## src/rtl/mips_mem_pkg.sv

```systemverilog
// Shared types for the CPU memory arbiter: FSM states, access sizes, requester ids.
package mips_mem_pkg;

  typedef enum logic [1:0] {
    IDLE = 2'd0,
    BUS  = 2'd1,
    RESP = 2'd2
  } state_t;

  // Encoding 2'b11 is an illegal size and is rejected with an error ack.
  typedef enum logic [1:0] {
    SZ_BYTE = 2'd0,
    SZ_HALF = 2'd1,
    SZ_WORD = 2'd2
  } size_t;

  localparam logic REQ_INSTR = 1'b0;
  localparam logic REQ_DATA  = 1'b1;

endpackage

```

## src/rtl/mips_lane_align.sv

```systemverilog
// Byte-lane steering for byte/half/word accesses; purely combinational, no backpressure.
// Produces byte enables, misalignment flag, replicated store data and extended load data.
module mips_lane_align
  import mips_mem_pkg::*;
#(
  parameter int LITTLE_ENDIAN = 1
) (
  input  logic [1:0]  addr,
  input  logic [1:0]  size,
  input  logic        sign_ext,
  input  logic [31:0] wdata,
  input  logic [31:0] rword,
  output logic [3:0]  byteenable,
  output logic        misalign,
  output logic [31:0] wdata_rep,
  output logic [31:0] rdata_ext
);

  logic [1:0]  lane;
  logic [7:0]  byte_sel;
  logic [15:0] half_sel;

  always_comb begin
    // Big-endian mirrors the lane: offset k lands on lane 3-k.
    lane = (LITTLE_ENDIAN != 0) ? addr : ~addr;

    case (lane)
      2'd0:    byte_sel = rword[7:0];
      2'd1:    byte_sel = rword[15:8];
      2'd2:    byte_sel = rword[23:16];
      default: byte_sel = rword[31:24];
    endcase
    half_sel = lane[1] ? rword[31:16] : rword[15:0];

    byteenable = 4'b0000;
    misalign   = 1'b0;
    wdata_rep  = 32'h0;
    rdata_ext  = 32'h0;
    case (size)
      SZ_BYTE: begin
        byteenable = 4'b0001 << lane;
        wdata_rep  = {4{wdata[7:0]}};
        rdata_ext  = {{24{sign_ext & byte_sel[7]}}, byte_sel};
      end
      SZ_HALF: begin
        misalign   = addr[0];
        byteenable = lane[1] ? 4'b1100 : 4'b0011;
        wdata_rep  = {2{wdata[15:0]}};
        rdata_ext  = {{16{sign_ext & half_sel[15]}}, half_sel};
      end
      SZ_WORD: begin
        misalign   = (addr != 2'b00);
        byteenable = 4'b1111;
        wdata_rep  = wdata;
        rdata_ext  = rword;
      end
      default: misalign = 1'b1;
    endcase
  end

endmodule

```

## src/rtl/mips_mem_arbiter.sv

```systemverilog
// Arbitrates fetch and load/store requesters onto one Avalon-MM port; read ack N+3, write ack N+2.
// Bus command held stable under waitrequest; each stall cycle adds one cycle to the ack.
module mips_mem_arbiter
  import mips_mem_pkg::*;
#(
  parameter int ROUND_ROBIN   = 0,
  parameter int LITTLE_ENDIAN = 1
) (
  input  logic        clk,
  input  logic        reset_n,
  input  logic        i_req,
  input  logic [31:0] i_addr,
  output logic        i_ack,
  output logic [31:0] i_rdata,
  input  logic        d_req,
  input  logic        d_we,
  input  logic [1:0]  d_size,
  input  logic        d_signed,
  input  logic [31:0] d_addr,
  input  logic [31:0] d_wdata,
  output logic        d_ack,
  output logic        d_err,
  output logic [31:0] d_rdata,
  output logic [31:0] avm_address,
  output logic        avm_read,
  output logic        avm_write,
  output logic [3:0]  avm_byteenable,
  output logic [31:0] avm_writedata,
  input  logic        avm_waitrequest,
  input  logic [31:0] avm_readdata
);

  state_t      state, state_nxt;
  logic        owner, last_grant;
  logic        reg_we, reg_signed;
  logic [1:0]  reg_size;
  logic [31:0] reg_addr, reg_wdata;

  logic        in_idle, i_pend, d_pend, grant_d, grant_i, grant, bad;
  logic [1:0]  al_addr, al_size;
  logic        al_signed;
  logic [3:0]  al_be;
  logic        al_misalign;
  logic [31:0] al_wdata, al_rdata;

  // In IDLE the aligner checks the live data request; afterwards it works on the latched one.
  always_comb begin
    in_idle   = (state == IDLE);
    al_addr   = in_idle ? d_addr[1:0] : reg_addr[1:0];
    al_size   = in_idle ? d_size      : reg_size;
    al_signed = in_idle ? d_signed    : reg_signed;
  end

  mips_lane_align #(.LITTLE_ENDIAN(LITTLE_ENDIAN)) u_align (
    .addr       (al_addr),
    .size       (al_size),
    .sign_ext   (al_signed),
    .wdata      (reg_wdata),
    .rword      (avm_readdata),
    .byteenable (al_be),
    .misalign   (al_misalign),
    .wdata_rep  (al_wdata),
    .rdata_ext  (al_rdata)
  );

  // A requester whose ack is high this cycle is masked so it cannot be re-granted.
  always_comb begin
    i_pend  = i_req & ~i_ack;
    d_pend  = d_req & ~d_ack;
    grant_d = d_pend & (~i_pend | (ROUND_ROBIN == 0) | (last_grant == REQ_INSTR));
    grant_i = i_pend & ~grant_d;
    grant   = in_idle & (grant_d | grant_i);
    bad     = grant_d ? al_misalign : (i_addr[1:0] != 2'b00);
  end

  always_ff @(posedge clk or negedge reset_n) begin
    if (!reset_n) state <= IDLE;
    else          state <= state_nxt;
  end

  always_comb begin
    state_nxt = state;
    case (state)
      IDLE:    if (grant && !bad) state_nxt = BUS;
      BUS:     if (!avm_waitrequest) state_nxt = reg_we ? IDLE : RESP;
      RESP:    state_nxt = IDLE;
      default: state_nxt = IDLE;
    endcase
  end

  always_comb begin
    avm_read       = (state == BUS) & ~reg_we;
    avm_write      = (state == BUS) & reg_we;
    avm_address    = (state == BUS) ? {reg_addr[31:2], 2'b00} : 32'h0;
    avm_byteenable = (state == BUS) ? al_be : 4'b0000;
    avm_writedata  = avm_write ? al_wdata : 32'h0;
  end

  always_ff @(posedge clk or negedge reset_n) begin
    if (!reset_n) begin
      i_ack      <= 1'b0;
      i_rdata    <= 32'h0;
      d_ack      <= 1'b0;
      d_err      <= 1'b0;
      d_rdata    <= 32'h0;
      owner      <= REQ_INSTR;
      last_grant <= REQ_INSTR;
      reg_we     <= 1'b0;
      reg_signed <= 1'b0;
      reg_size   <= 2'b00;
      reg_addr   <= 32'h0;
      reg_wdata  <= 32'h0;
    end else begin
      i_ack <= 1'b0;
      d_ack <= 1'b0;
      d_err <= 1'b0;
      case (state)
        IDLE: if (grant) begin
          owner      <= grant_d ? REQ_DATA : REQ_INSTR;
          last_grant <= grant_d ? REQ_DATA : REQ_INSTR;
          if (bad) begin
            if (grant_d) begin
              d_ack <= 1'b1;
              d_err <= 1'b1;
            end else begin
              i_ack   <= 1'b1;
              i_rdata <= 32'h0;
            end
          end else if (grant_d) begin
            reg_we     <= d_we;
            reg_size   <= d_size;
            reg_signed <= d_signed;
            reg_addr   <= d_addr;
            reg_wdata  <= d_wdata;
          end else begin
            reg_we     <= 1'b0;
            reg_size   <= SZ_WORD;
            reg_signed <= 1'b0;
            reg_addr   <= i_addr;
            reg_wdata  <= 32'h0;
          end
        end
        BUS: if (!avm_waitrequest && reg_we) d_ack <= 1'b1;
        RESP: begin
          if (owner == REQ_DATA) begin
            d_ack   <= 1'b1;
            d_rdata <= al_rdata;
          end else begin
            i_ack   <= 1'b1;
            i_rdata <= al_rdata;
          end
        end
        default: ;
      endcase
    end
  end

endmodule

```

## config.mk

```make
export PLATFORM = ihp-sg13g2
export DESIGN_NAME = mips_mem_arbiter
export DESIGN_NICKNAME = d
export VERILOG_FILES = /design/src/rtl/mips_mem_pkg.sv /design/src/rtl/mips_lane_align.sv /design/src/rtl/mips_mem_arbiter.sv
export SDC_FILE = /design/constraint.sdc
export NUM_CORES = 1
export LEC_CHECK = 0
export BUFFER_PORTS_ARGS = -buffer_cell sg13g2_buf_1
export CAP_MARGIN = 20
export CORE_MARGIN = 20
export CORE_UTILIZATION = 27
export CTS_BUF_LIST = sg13g2_buf_4 sg13g2_buf_8 sg13g2_buf_16
export DETAILED_ROUTE_END_ITERATION = 16
export GPL_ROUTABILITY_DRIVEN = 0
export PLACE_DENSITY = 0.6
export SLEW_MARGIN = 20
export SYNTH_ARGS = -nofsm -noshare
export SYNTH_HDL_FRONTEND = slang
export SYNTH_HIERARCHICAL = 1
export SYNTH_SLANG_ARGS = --single-unit
```

## constraint.sdc

```tcl
create_clock -name clk -period 3.5 [get_ports clk]
set_input_delay 0.35 -clock clk [delete_from_list [all_inputs] [get_ports clk]]
set_output_delay 0.35 -clock clk [all_outputs]
set_load 0.005 [all_outputs]
```

==> impl_metrics.env, run 1 <==
export IMPL_status="complete, but fails checks"
export IMPL_violations="max-fanout violations"
export IMPL_avgViaCountPerCell=5.77
export IMPL_totalWireLength_microns=38000
export IMPL_finalSetupTns_ps=0
export IMPL_maxCapViolCount=0
export IMPL_cts_tree="built"
export IMPL_cp_end_kind="flop"
export IMPL_r2r_end="reg_wdata[19]$_DFFE_PN0P_"
export IMPL_syn_avg_cell_area_sq_um=17.1
export IMPL_min_path_cells=3
export IMPL_cts_root_buf="buf_8"
export IMPL_fin_crit_sh=0.779
export IMPL_tightest_slew_ps=642
export IMPL_antenna_found_initial=0
export IMPL_nets=1278
export IMPL_cts_hold_buffers=0
export IMPL_path_cells="nor2_1 > o21ai_1 > buf_1 > inv_1 > a22oi_1 > nor4_2 > buf_1 > buf_1 > buf_1 > buf_1 > buf_1 > nand2_1 > o21ai_1"
export IMPL_io_pins=274
export IMPL_slowest_delay_ps=280
export IMPL_die_area_sq_um=69200
export IMPL_final_core_utilization=0.347
export IMPL_arrival_ps=2960
export IMPL_static_leakage_power_nw=2090
export IMPL_vias=6633
export IMPL_die_h_microns=263
export IMPL_worst_setup_path_type="reg -> reg"
export IMPL_reg2reg_depth=13
export IMPL_holdPathEnd="reg_we$_DFFE_PN0P_"
export IMPL_yosysWarningCount=4
export IMPL_p_per_area_nw_per_um2=450
export IMPL_hold_viol=0
export IMPL_die_x_microns=263
export IMPL_min_from="d_we"
export IMPL_period_minus_slack_ps=2730
export IMPL_initial_utilization=0.275
export IMPL_cts_setup_buffers=0
export IMPL_grt_pass1_vias=7141
export IMPL_max_freq_mhz=367
export IMPL_diodes=0
export IMPL_clkSinkCount=138
export IMPL_ctsResizeCount=0
export IMPL_wl_metal2_microns=20300
export IMPL_worst_clock_skew_ps=5.04
export IMPL_yosys_register_bits=138
export IMPL_drc=0
export IMPL_drt_iter0_drc=278
export IMPL_drv_fanout=1
export IMPL_numCtsBuffers=49
export IMPL_wl_per_cell_microns=33.1
export IMPL_fillers=3180
export IMPL_drive_above_1_share=0.0479
export IMPL_setup_violations=0
export IMPL_grt_ovfl_total=0
export IMPL_clk_pin_slew_worst_paths_ps=30
export IMPL_antenna_left=0
export IMPL_startpoint_type="flop"
export IMPL_crit_top_cell="buf_1"
export IMPL_worst_ep_required_time_ps=3730
export IMPL_clk_latency_ps=370
export IMPL_report_final_slew_viol_count=0
export IMPL_grt_pass1_wl_microns=55300
export IMPL_crit_fanout=8
export IMPL_metal3_length_microns=17100
export IMPL_core_sq_um=48800
export IMPL_syn_area_sq_um=13400
export IMPL_grt_util_all_layers=0.0720
export IMPL_rows=58
export IMPL_dr_wl_metal4_microns=656
export IMPL_hpwl_microns=31500
export IMPL_drt_first_pass_iters=4
export IMPL_yosys_cell_types_count=28
export IMPL_slew_headroom=0.744
export IMPL_cts_htree_levels=5
export IMPL_grt_max_degree=17
export IMPL_crit_slowest_cell="o21ai_1"
export IMPL_netlist_instances=786
export IMPL_rrSetupSlack_ps=770
export IMPL_areaGrowthSynthToFinish_pct=26.0
export IMPL_hp_class="in -> reg"
export IMPL_nWellTaps=0
export IMPL_clk_path_buf_depth=3
export IMPL_ir_drop_uv=7880
export IMPL_port_buffers=271
export IMPL_rsz0062_at_grt="false"
export IMPL_ys_seq_area_frac=0.503
export IMPL_r2r_start="state[0]$_DFFE_PN0P_"
==> power by group <==
group	internal, mW	switching (mW)
clock network	1.36	0.586
registers	3.16	0.266
logic	1.00	1.24
total	5.52	2.09
==> cell type report <==
| cell class | instances | area [sq um] | area share |
|---|---|---|---|
| sequential | 138 | 6760 | 0.400 |
| multi-input combinational | 534 | 5660 | 0.334 |
| timing repair buffer | 365 | 2650 | 0.157 |
| clock buffer | 49 | 1500 | 0.0889 |
| inverter | 51 | 278 | 0.0164 |
| clock inverter | 10 | 54.4 | 0.00322 |
| tie | 2 | 14.5 | 0.000858 |
==> sequential cells by signal, summed over array words and instances (netlist names) <==
| signal | count |
|---|---|
| d_ack | 1 |
| d_err | 1 |
| d_rdata | 32 |
| i_ack | 1 |
| i_rdata | 32 |
| owner | 1 |
| reg_addr | 32 |
| reg_signed | 1 |
| reg_size | 2 |
| reg_wdata | 32 |
| reg_we | 1 |
| state | 2 |
==> Yosys cell counts <==
cell type  number  area share
a21o_1         11       0.010
a21oi_1        20       0.014
a221oi_1        1      0.0011
a22oi_1        17       0.014
and2_1         85       0.057
and3_1          2      0.0019
and4_1          1      0.0011
buf_1          19       0.010
buf_2          25       0.017
buf_4           7      0.0076
buf_8          11       0.019
dfrbpq_1      138        0.50
inv_1          51       0.021
mux2_1        103        0.14
mux4_1          1      0.0028
nand2_1       138       0.075
nand2_2         2      0.0016
nand2b_1        5      0.0034
nand3_1        17       0.011
nand4_1         2      0.0016
nor2_1          6      0.0032
nor2_2          2      0.0016
nor2b_1        14      0.0095
nor3_1          2      0.0014
nor4_2          1      0.0016
o21ai_1       101       0.068
or2_1           3      0.0020
tielo           1     0.00054
==> metrics by stage <==
stage	worst slack [ps]	cells	cell area (sq um)	hold slack, ps	power [mW]
final	773	1149	16900	146	7.61
after global routing	542	1149	16900	120	8.06
after CTS	803	1149	16900	113	7.69
after detailed placement	829	1090	15400	284	5.71
after global placement	989	1090	15400	281	5.68
after floorplan	1730	787	13400	276	4.91
==> critical path, delay by kind of cell (launching register included) <==
family / cells / cell delay (ps)
flip-flops: 1 / 210
AO/OA/AOI/OAI: 3 / 470
AND/OR/NAND/NOR: 3 / 590
buffers and inverters: 7 / 1320
==> kinds of logic (layout without fill, tap and decap cells) <==
logic type	count (synthesis)	after routing	share of synthesized area
simple gates	280	280	0.172
compound gates	150	150	0.107
flops	138	138	0.503
buf+inv	113	475	0.0747
mux	104	104	0.142
other cells	1	2	0.000540
==> cells in the final DEF, fill, tap and decap left out, types with 3 or more instances in the layout <==
cell type	n
buf_1	364
dfrbpq_1	138
nor2_1	6
a21o_1	11
nor2b_1	14
or2_1	3
buf_8	33
nand3_1	17
inv_1	61
and2_1	85
nand2b_1	5
buf_16	16
mux2_1	103
a21oi_1	20
nand2_1	138
a22oi_1	17
o21ai_1	101
==> layer usage <==
metal   GRT usage  part of all wire  vias up
Metal5          0                 0        -
Metal4   0.000818             0.017        0
Metal3      0.116              0.45       91
Metal2      0.178              0.53     3117
Metal1          -                 -     3425
==> worst max-delay path by stage <==
stage          slack (ps)            startpoint  cells after the start                        end
3_5_place_dp          830  state[0]$_DFFE_PN0P_                     13  reg_wdata[19]$_DFFE_PN0P_
6_report              770  state[0]$_DFFE_PN0P_                     13  reg_wdata[19]$_DFFE_PN0P_
3_3_place_gp          990  state[0]$_DFFE_PN0P_                     13  reg_wdata[12]$_DFFE_PN0P_
5_1_grt               540  state[0]$_DFFE_PN0P_                     13  reg_wdata[20]$_DFFE_PN0P_
2_1_floorplan        1730  state[0]$_DFFE_PN0P_                     14    reg_addr[1]$_DFFE_PN0P_
4_1_cts               800  state[0]$_DFFE_PN0P_                     13  reg_wdata[19]$_DFFE_PN0P_
No activity file was read; power rests on OpenSTA's default activity.
==> run 2, diff against run 1 <==
ABC_AREA = 1   (was unset)
PLACE_DENSITY = 0.61   (was 0.6)
clock period = 2.2 ns   (was 3.5 ns; I/O delays follow)
==> impl_metrics.env, run 2 <==
export IMPL_status="complete, but fails checks"
export IMPL_violations="max-fanout violations"
export IMPL_cts_htree_levels=5
export IMPL_netlist_instances=936
export IMPL_crit_start="state[1]$_DFFE_PN0P_"
export IMPL_layout_commonest_cell="buf_1"
export IMPL_clk_path_buf_depth=3
export IMPL_drt_iter0_drc=293
export IMPL_min_from="d_wdata[12]"
export IMPL_die_x_microns=267
export IMPL_synth_compound_area_share=0.0638
export IMPL_antenna_found_initial=0
export IMPL_grt_ovfl_total=0
export IMPL_clk_pin_slew_worst_paths_ps=30
export IMPL_r2r_start="state[1]$_DFFE_PN0P_"
export IMPL_startpoint_type="flop"
export IMPL_synth_main_ff_cell="dfrbpq_1"
export IMPL_rrSetupSlack_ps=250
export IMPL_layoutNonFillerInstCount=1324
export IMPL_grt_util_all_layers=0.0711
export IMPL_reg2reg_depth=14
export IMPL_r2r_end="reg_wdata[6]$_DFFE_PN0P_"
export IMPL_dpl_cell_area_sq_um=15900
export IMPL_avgViaCountPerCell=5.41
export IMPL_port_buffers=271
export IMPL_worst_ep_required_time_ps=1980
export IMPL_worst_clock_skew_ps=15.4
export IMPL_hpwl_microns=32500
export IMPL_synth_top_cells_by_area="dfrbpq_1 49%, nand2_1 14%, nor2b_1 4.9%, mux2_1 4.6%, nand3_1 4.4%"
export IMPL_p_per_area_nw_per_um2=679
export IMPL_dp_cells=1256
export IMPL_grt_pass1_wl_microns=57000
export IMPL_diodes=0
export IMPL_yosysWarningCount=4
export IMPL_fin_crit_sh=0.908
export IMPL_drc=0
export IMPL_crit_fanout=8
export IMPL_ir_drop_uv=8900
export IMPL_period_minus_slack_ps=2000
export IMPL_max_freq_mhz=501
export IMPL_p_int_mw=8.58
export IMPL_yosys_register_bits=138
export IMPL_rsz0062_at_grt="false"
export IMPL_seqPwrFrac=0.447
export IMPL_cts_tree="built"
export IMPL_p_comb_frac=0.294
export IMPL_core_sq_um=50500
export IMPL_fin_area_sq_um=17600
export IMPL_min_path_cells=3
export IMPL_drive_above_1_share=0.102
export IMPL_arrival_ps=1780
export IMPL_fillers=3379
export IMPL_nWellTaps=0
export IMPL_finalSetupTns_ps=0
export IMPL_synth_xor_area_share=0.00105
export IMPL_layout_common_cells="362 x buf_1, 275 x nand2_1, 138 x dfrbpq_1, 75 x inv_1, 75 x nor2b_1"
export IMPL_totalWireLength_microns=38900
export IMPL_drt_first_pass_iters=4
export IMPL_worst_setup_path_type="reg -> out"
export IMPL_antenna_left=0
export IMPL_setup_violations=0
export IMPL_hold_viol=0
export IMPL_initial_utilization=0.275
export IMPL_yosys_cell_types_count=27
export IMPL_wl_per_cell_microns=29.3
export IMPL_yosysMostFrequentCell="nand2_1"
export IMPL_grt_pass1_vias=7500
export IMPL_clkSinkCount=138
export IMPL_die_area_sq_um=71200
export IMPL_p_total_mw=12.0
export IMPL_report_final_slew_viol_count=0
export IMPL_numCtsBuffers=49
export IMPL_io_pins=274
export IMPL_areaGrowthSynthToFinish_pct=26.9
export IMPL_synth_mux_area_frac=0.0457
export IMPL_ys_seq_area_frac=0.487
export IMPL_cts_root_buf="buf_8"
export IMPL_synth_comb_area_leader="simple AND/OR/NAND/NOR gates"
export IMPL_p_switching_mw=3.38
export IMPL_syn_area_sq_um=13900
export IMPL_static_leakage_power_nw=2140
export IMPL_ys_top_cells_by_count="275 x nand2_1, 138 x dfrbpq_1, 75 x nor2b_1, 68 x nand3_1, 66 x inv_1"
export IMPL_hold_worst_slack_ps=19.2
export IMPL_vias=7164
export IMPL_hp_class="in -> reg"
export IMPL_rows=59
export IMPL_maxCapViolCount=0
export IMPL_grt_max_degree=17
export IMPL_yosysTopAreaCellShare=0.487
export IMPL_tightest_slew_ps=428
export IMPL_syn_avg_cell_area_sq_um=14.8
export IMPL_drv_fanout=1
export IMPL_clk_latency_ps=380
export IMPL_holdPathEnd="reg_wdata[12]$_DFFE_PN0P_"
export IMPL_synth_simple_area_share=0.313
export IMPL_nets=1453
export IMPL_power_frac_clock=0.260
export IMPL_yosysTopAreaCell="dfrbpq_1"
export IMPL_swShare=0.282
export IMPL_cp_end_kind="output port"
export IMPL_slew_headroom=0.829
export IMPL_die_h_microns=267
## run 2: cell count changes in the layout (fill, tap and decap cells not counted), moves of 41 or more
cell	before	now
nand2_2	2	43
mux2_1	103	34
nor2_1	6	57
nand2_1	138	275
and2_1	85	0
o21ai_1	101	57
nand3_1	17	68
nor2b_1	14	75
## run 2: per-layer routing
layer | GRT usage | wire length, microns | up-vias
Metal2 | 0.168 | 20000 | 3250
Metal4 | 0 | 419 | 0
Metal5 | 0 | 0 | -
Metal1 | - | - | 3823
Metal3 | 0.121 | 18500 | 91
## run 2: repair_timing
item	in CTS	in global routing
resized for setup	6	4
setup buffers	2	2
hold buffers	5	0
endpoints found under the setup margin	26	46
hold endpoints to repair	5	0
pin swaps	1	3
## run 2: worst max-delay path, cell delays in order (launching register included)
cell	delay [ps]
dfrbpq_1	190
nor2_2	80
buf_1	110
mux2_2	230
nor2_2	150
and3_1	290
nand2b_1	150
nor2b_1	120
buf_1	90
## run 2: worst max path at each step
stage                           endpoint  cells past startpoint  slack (ps)
2_1_floorplan  reg_wdata[19]$_DFFE_PN0P_                     15         710
3_3_place_gp   reg_wdata[14]$_DFFE_PN0P_                     14         280
3_5_place_dp    reg_wdata[6]$_DFFE_PN0P_                     14         180
4_1_cts                avm_byteenable[3]                      9          70
5_1_grt                avm_writedata[16]                     12           4
6_report               avm_byteenable[1]                      8         200
## run 2: logic make-up after synthesis
group                     Yosys count
DFF                               138
and+or+nand+nor                   534
other                               1
xor gates and xnor gates            1
muxes                              35
buffers and inverters             131
AOI/OAI and AO/OA                  96
## run 2: final cells by class
cell class / count / area (sq um) / area share
Clock buffer: 49 / 1500 / 0.0854
Clock inverter: 10 / 54.4 / 0.00309
Inverter: 73 / 419 / 0.0238
Multi-Input combinational cell: 666 / 5900 / 0.335
Sequential cell: 138 / 6760 / 0.384
Tie cell: 2 / 14.5 / 0.000824
Timing Repair Buffer: 386 / 2970 / 0.168
## run 2: per-stage QoR
stage	util	worst slack, ps
2_1_floorplan	-	706
3_3_place_gp	0.315	284
3_5_place_dp	0.315	184
4_1_cts	0.348	71.9
5_1_grt	0.349	3.62
6_report	0.349	203
## run 2: power groups by stage
stage | clock network, mW | logic [mW] | registers, mW
3_5_place_dp | 0 | 3.49 | 5.38
5_1_grt | 3.27 | 3.95 | 5.44
2_1_floorplan | 0 | 2.42 | 5.22
3_3_place_gp | 0 | 3.44 | 5.38
6_report | 3.11 | 3.51 | 5.34
4_1_cts | 3.14 | 3.54 | 5.36
==> run 3, diff against run 2 <==
ABC_AREA = unset   (was 1)
==> impl_metrics.env, run 3 (synthesized netlist as in run 1, its figures left out) <==
export IMPL_final_core_utilization=0.353
export IMPL_p_per_area_nw_per_um2=706
export IMPL_cts_root_buf="buf_8"
export IMPL_antenna_found_initial=0
export IMPL_numCtsBuffers=49
export IMPL_cp_end_kind="output port"
export IMPL_drt_iter0_drc=328
export IMPL_path_cells="nor2_2 > buf_1 > nand2_1 > o21ai_1 > buf_2 > buf_2 > and3_2 > or2_1 > and2_1 > buf_1"
export IMPL_violations="max-fanout violations"
export IMPL_clk_pin_slew_worst_paths_ps=30
export IMPL_dpl_cell_area_sq_um=15500
export IMPL_worst_ep_required_time_ps=1980
export IMPL_layout_common_cells="359 x buf_1, 138 x nand2_1, 138 x dfrbpq_1, 103 x mux2_1, 101 x o21ai_1"
export IMPL_avgViaCountPerCell=5.69
export IMPL_crit_fanout=8
export IMPL_drv_fanout=1
export IMPL_hp_class="in -> reg"
export IMPL_grt_ovfl_total=0
export IMPL_grt_pass1_vias=7071
export IMPL_vias=6673
export IMPL_static_leakage_power_nw=2070
export IMPL_io_pins=274
export IMPL_drc=0
export IMPL_fin_crit_sh=0.937
export IMPL_finalSetupTns_ps=0
export IMPL_drive_above_1_share=0.0640
export IMPL_timing_critical_path_buf_inv=4
export IMPL_hpwl_microns=31500
export IMPL_diodes=0
export IMPL_slowest_delay_ps=240
export IMPL_totalWireLength_microns=38000
export IMPL_ff_latch_area_sq_um=6760
export IMPL_wl_per_cell_microns=32.5
export IMPL_grt_util_all_layers=0.0716
export IMPL_max_freq_mhz=485
export IMPL_antenna_left=0
export IMPL_areaGrowthSynthToFinish_pct=28.3
export IMPL_port_buffers=271
export IMPL_die_h_microns=263
export IMPL_maxCapViolCount=0
export IMPL_crit_family="simple AND/OR/NAND/NOR gates"
export IMPL_cts_tree="built"
export IMPL_tightest_slew_ps=589
export IMPL_slew_headroom=0.765
export IMPL_setup_violations=0
export IMPL_hold_worst_slack_ps=14.8
export IMPL_p_total_mw=12.2
export IMPL_grt_max_degree=17
export IMPL_die_x_microns=263
export IMPL_rows=58
export IMPL_nets=1301
export IMPL_drt_first_pass_iters=4
export IMPL_layout_commonest_cell="buf_1"
export IMPL_clk_latency_ps=370
export IMPL_period_minus_slack_ps=2060
export IMPL_worst_clock_skew_ps=6.77
export IMPL_rsz0062_at_grt="false"
export IMPL_clkSinkCount=138
export IMPL_core_sq_um=48800
export IMPL_status="complete, but fails checks"
export IMPL_initial_utilization=0.275
export IMPL_cts_htree_levels=5
export IMPL_clk_path_buf_depth=3
export IMPL_nWellTaps=0
export IMPL_worst_setup_path_type="reg -> out"
export IMPL_die_area_sq_um=69200
export IMPL_multi_input_area_sq_um=5660
export IMPL_fin_area_sq_um=17200
export IMPL_arrival_ps=1840
export IMPL_report_final_slew_viol_count=0
export IMPL_hold_viol=0
export IMPL_ir_drop_uv=6640
export IMPL_fillers=3187
export IMPL_startpoint_type="flop"
export IMPL_grt_pass1_wl_microns=54600
export IMPL_crit_slowest_cell="and3_2"
## run 3: cell types whose count changed in the layout (fill, tap and decap cells not counted), sizes merged, moves of 4 or more
cell / before / now
a21o: 0 / 11
a21oi: 37 / 20
a22oi: 2 / 17
and2: 0 / 85
dlygate4sd3: 5 / 10
inv: 83 / 61
mux2: 35 / 103
nand2: 318 / 140
nand2b: 1 / 5
nand3: 68 / 17
nor2: 67 / 8
nor2b: 75 / 14
o21ai: 57 / 101
## run 3: what timing repair did
| action | 4_1_cts | 5_1_grt |
|---|---|---|
| endpoints found under the setup margin | 10 | 33 |
| pin swaps | 2 | 1 |
| setup buffers | 3 | 0 |
| hold endpoints to repair | 3 | 7 |
| gates resized for setup | 2 | 7 |
| hold buffers | 3 | 7 |
## run 3: through the flow
stage | instances | setup slack, ps
3_3_place_gp | 1099 | 326
3_5_place_dp | 1100 | 228
2_1_floorplan | 787 | 429
5_1_grt | 1172 | 3.36
4_1_cts | 1165 | 18.6
6_report | 1172 | 138
## run 3: report_power, final
part | total [mW] | internal [mW] | switching, mW
Combinational | 3.63 | 1.66 | 1.97
Sequential | 5.44 | 5.02 | 0.415
Clock | 3.10 | 2.17 | 0.931
Total | 12.2 | 8.85 | 3.32
## run 3: area by class of cell
| class | instances | area share |
|---|---|---|
| clock buffers | 49 | 0.0873 |
| clock inverters | 10 | 0.00316 |
| inverters | 51 | 0.0161 |
| multi-input cells | 534 | 0.329 |
| flip-flops and latches | 138 | 0.392 |
| tie cells | 2 | 0.000842 |
| repair buffers | 388 | 0.172 |
## run 3: worst reg2reg max path, stage by stage, from the launching register on
cell	delay, ps
dfrbpq_1	210
nor2_2	120
buf_1	140
o21ai_1	110
inv_1	120
a22oi_1	130
nor4_2	150
nand2b_1	170
buf_4	160
buf_1	220
mux2_1	210
## run 3: worst paths after layout
path / start / end / slack, ps / cells after the start
setup / recovery: state[0]$_DFFE_PN0P_ / avm_byteenable[2] / 140 / 10
hold / removal: d_wdata[25] / reg_wdata[25]$_DFFE_PN0P_ / 10 / 3
setup reg to reg: state[0]$_DFFE_PN0P_ / reg_addr[27]$_DFFE_PN0P_ / 330 / 10
hold reg to reg: i_rdata[29]$_DFFE_PN0P_ / i_rdata[29]$_DFFE_PN0P_ / 290 / 2
max in group asynchronous: reset_n / reg_wdata[11]$_DFFE_PN0P_ / 1350 / 4
min in group asynchronous: reset_n / reg_addr[26]$_DFFE_PN0P_ / 340 / 2
## run 3: per-layer routing
metal   GRT usage  vias to the layer above  wire (microns)
Metal1          -                     3482               -
Metal3      0.112                      134           16600
Metal4    0.00151                        0            1260
Metal5          0                        -               0
Metal2      0.181                     3057           20200
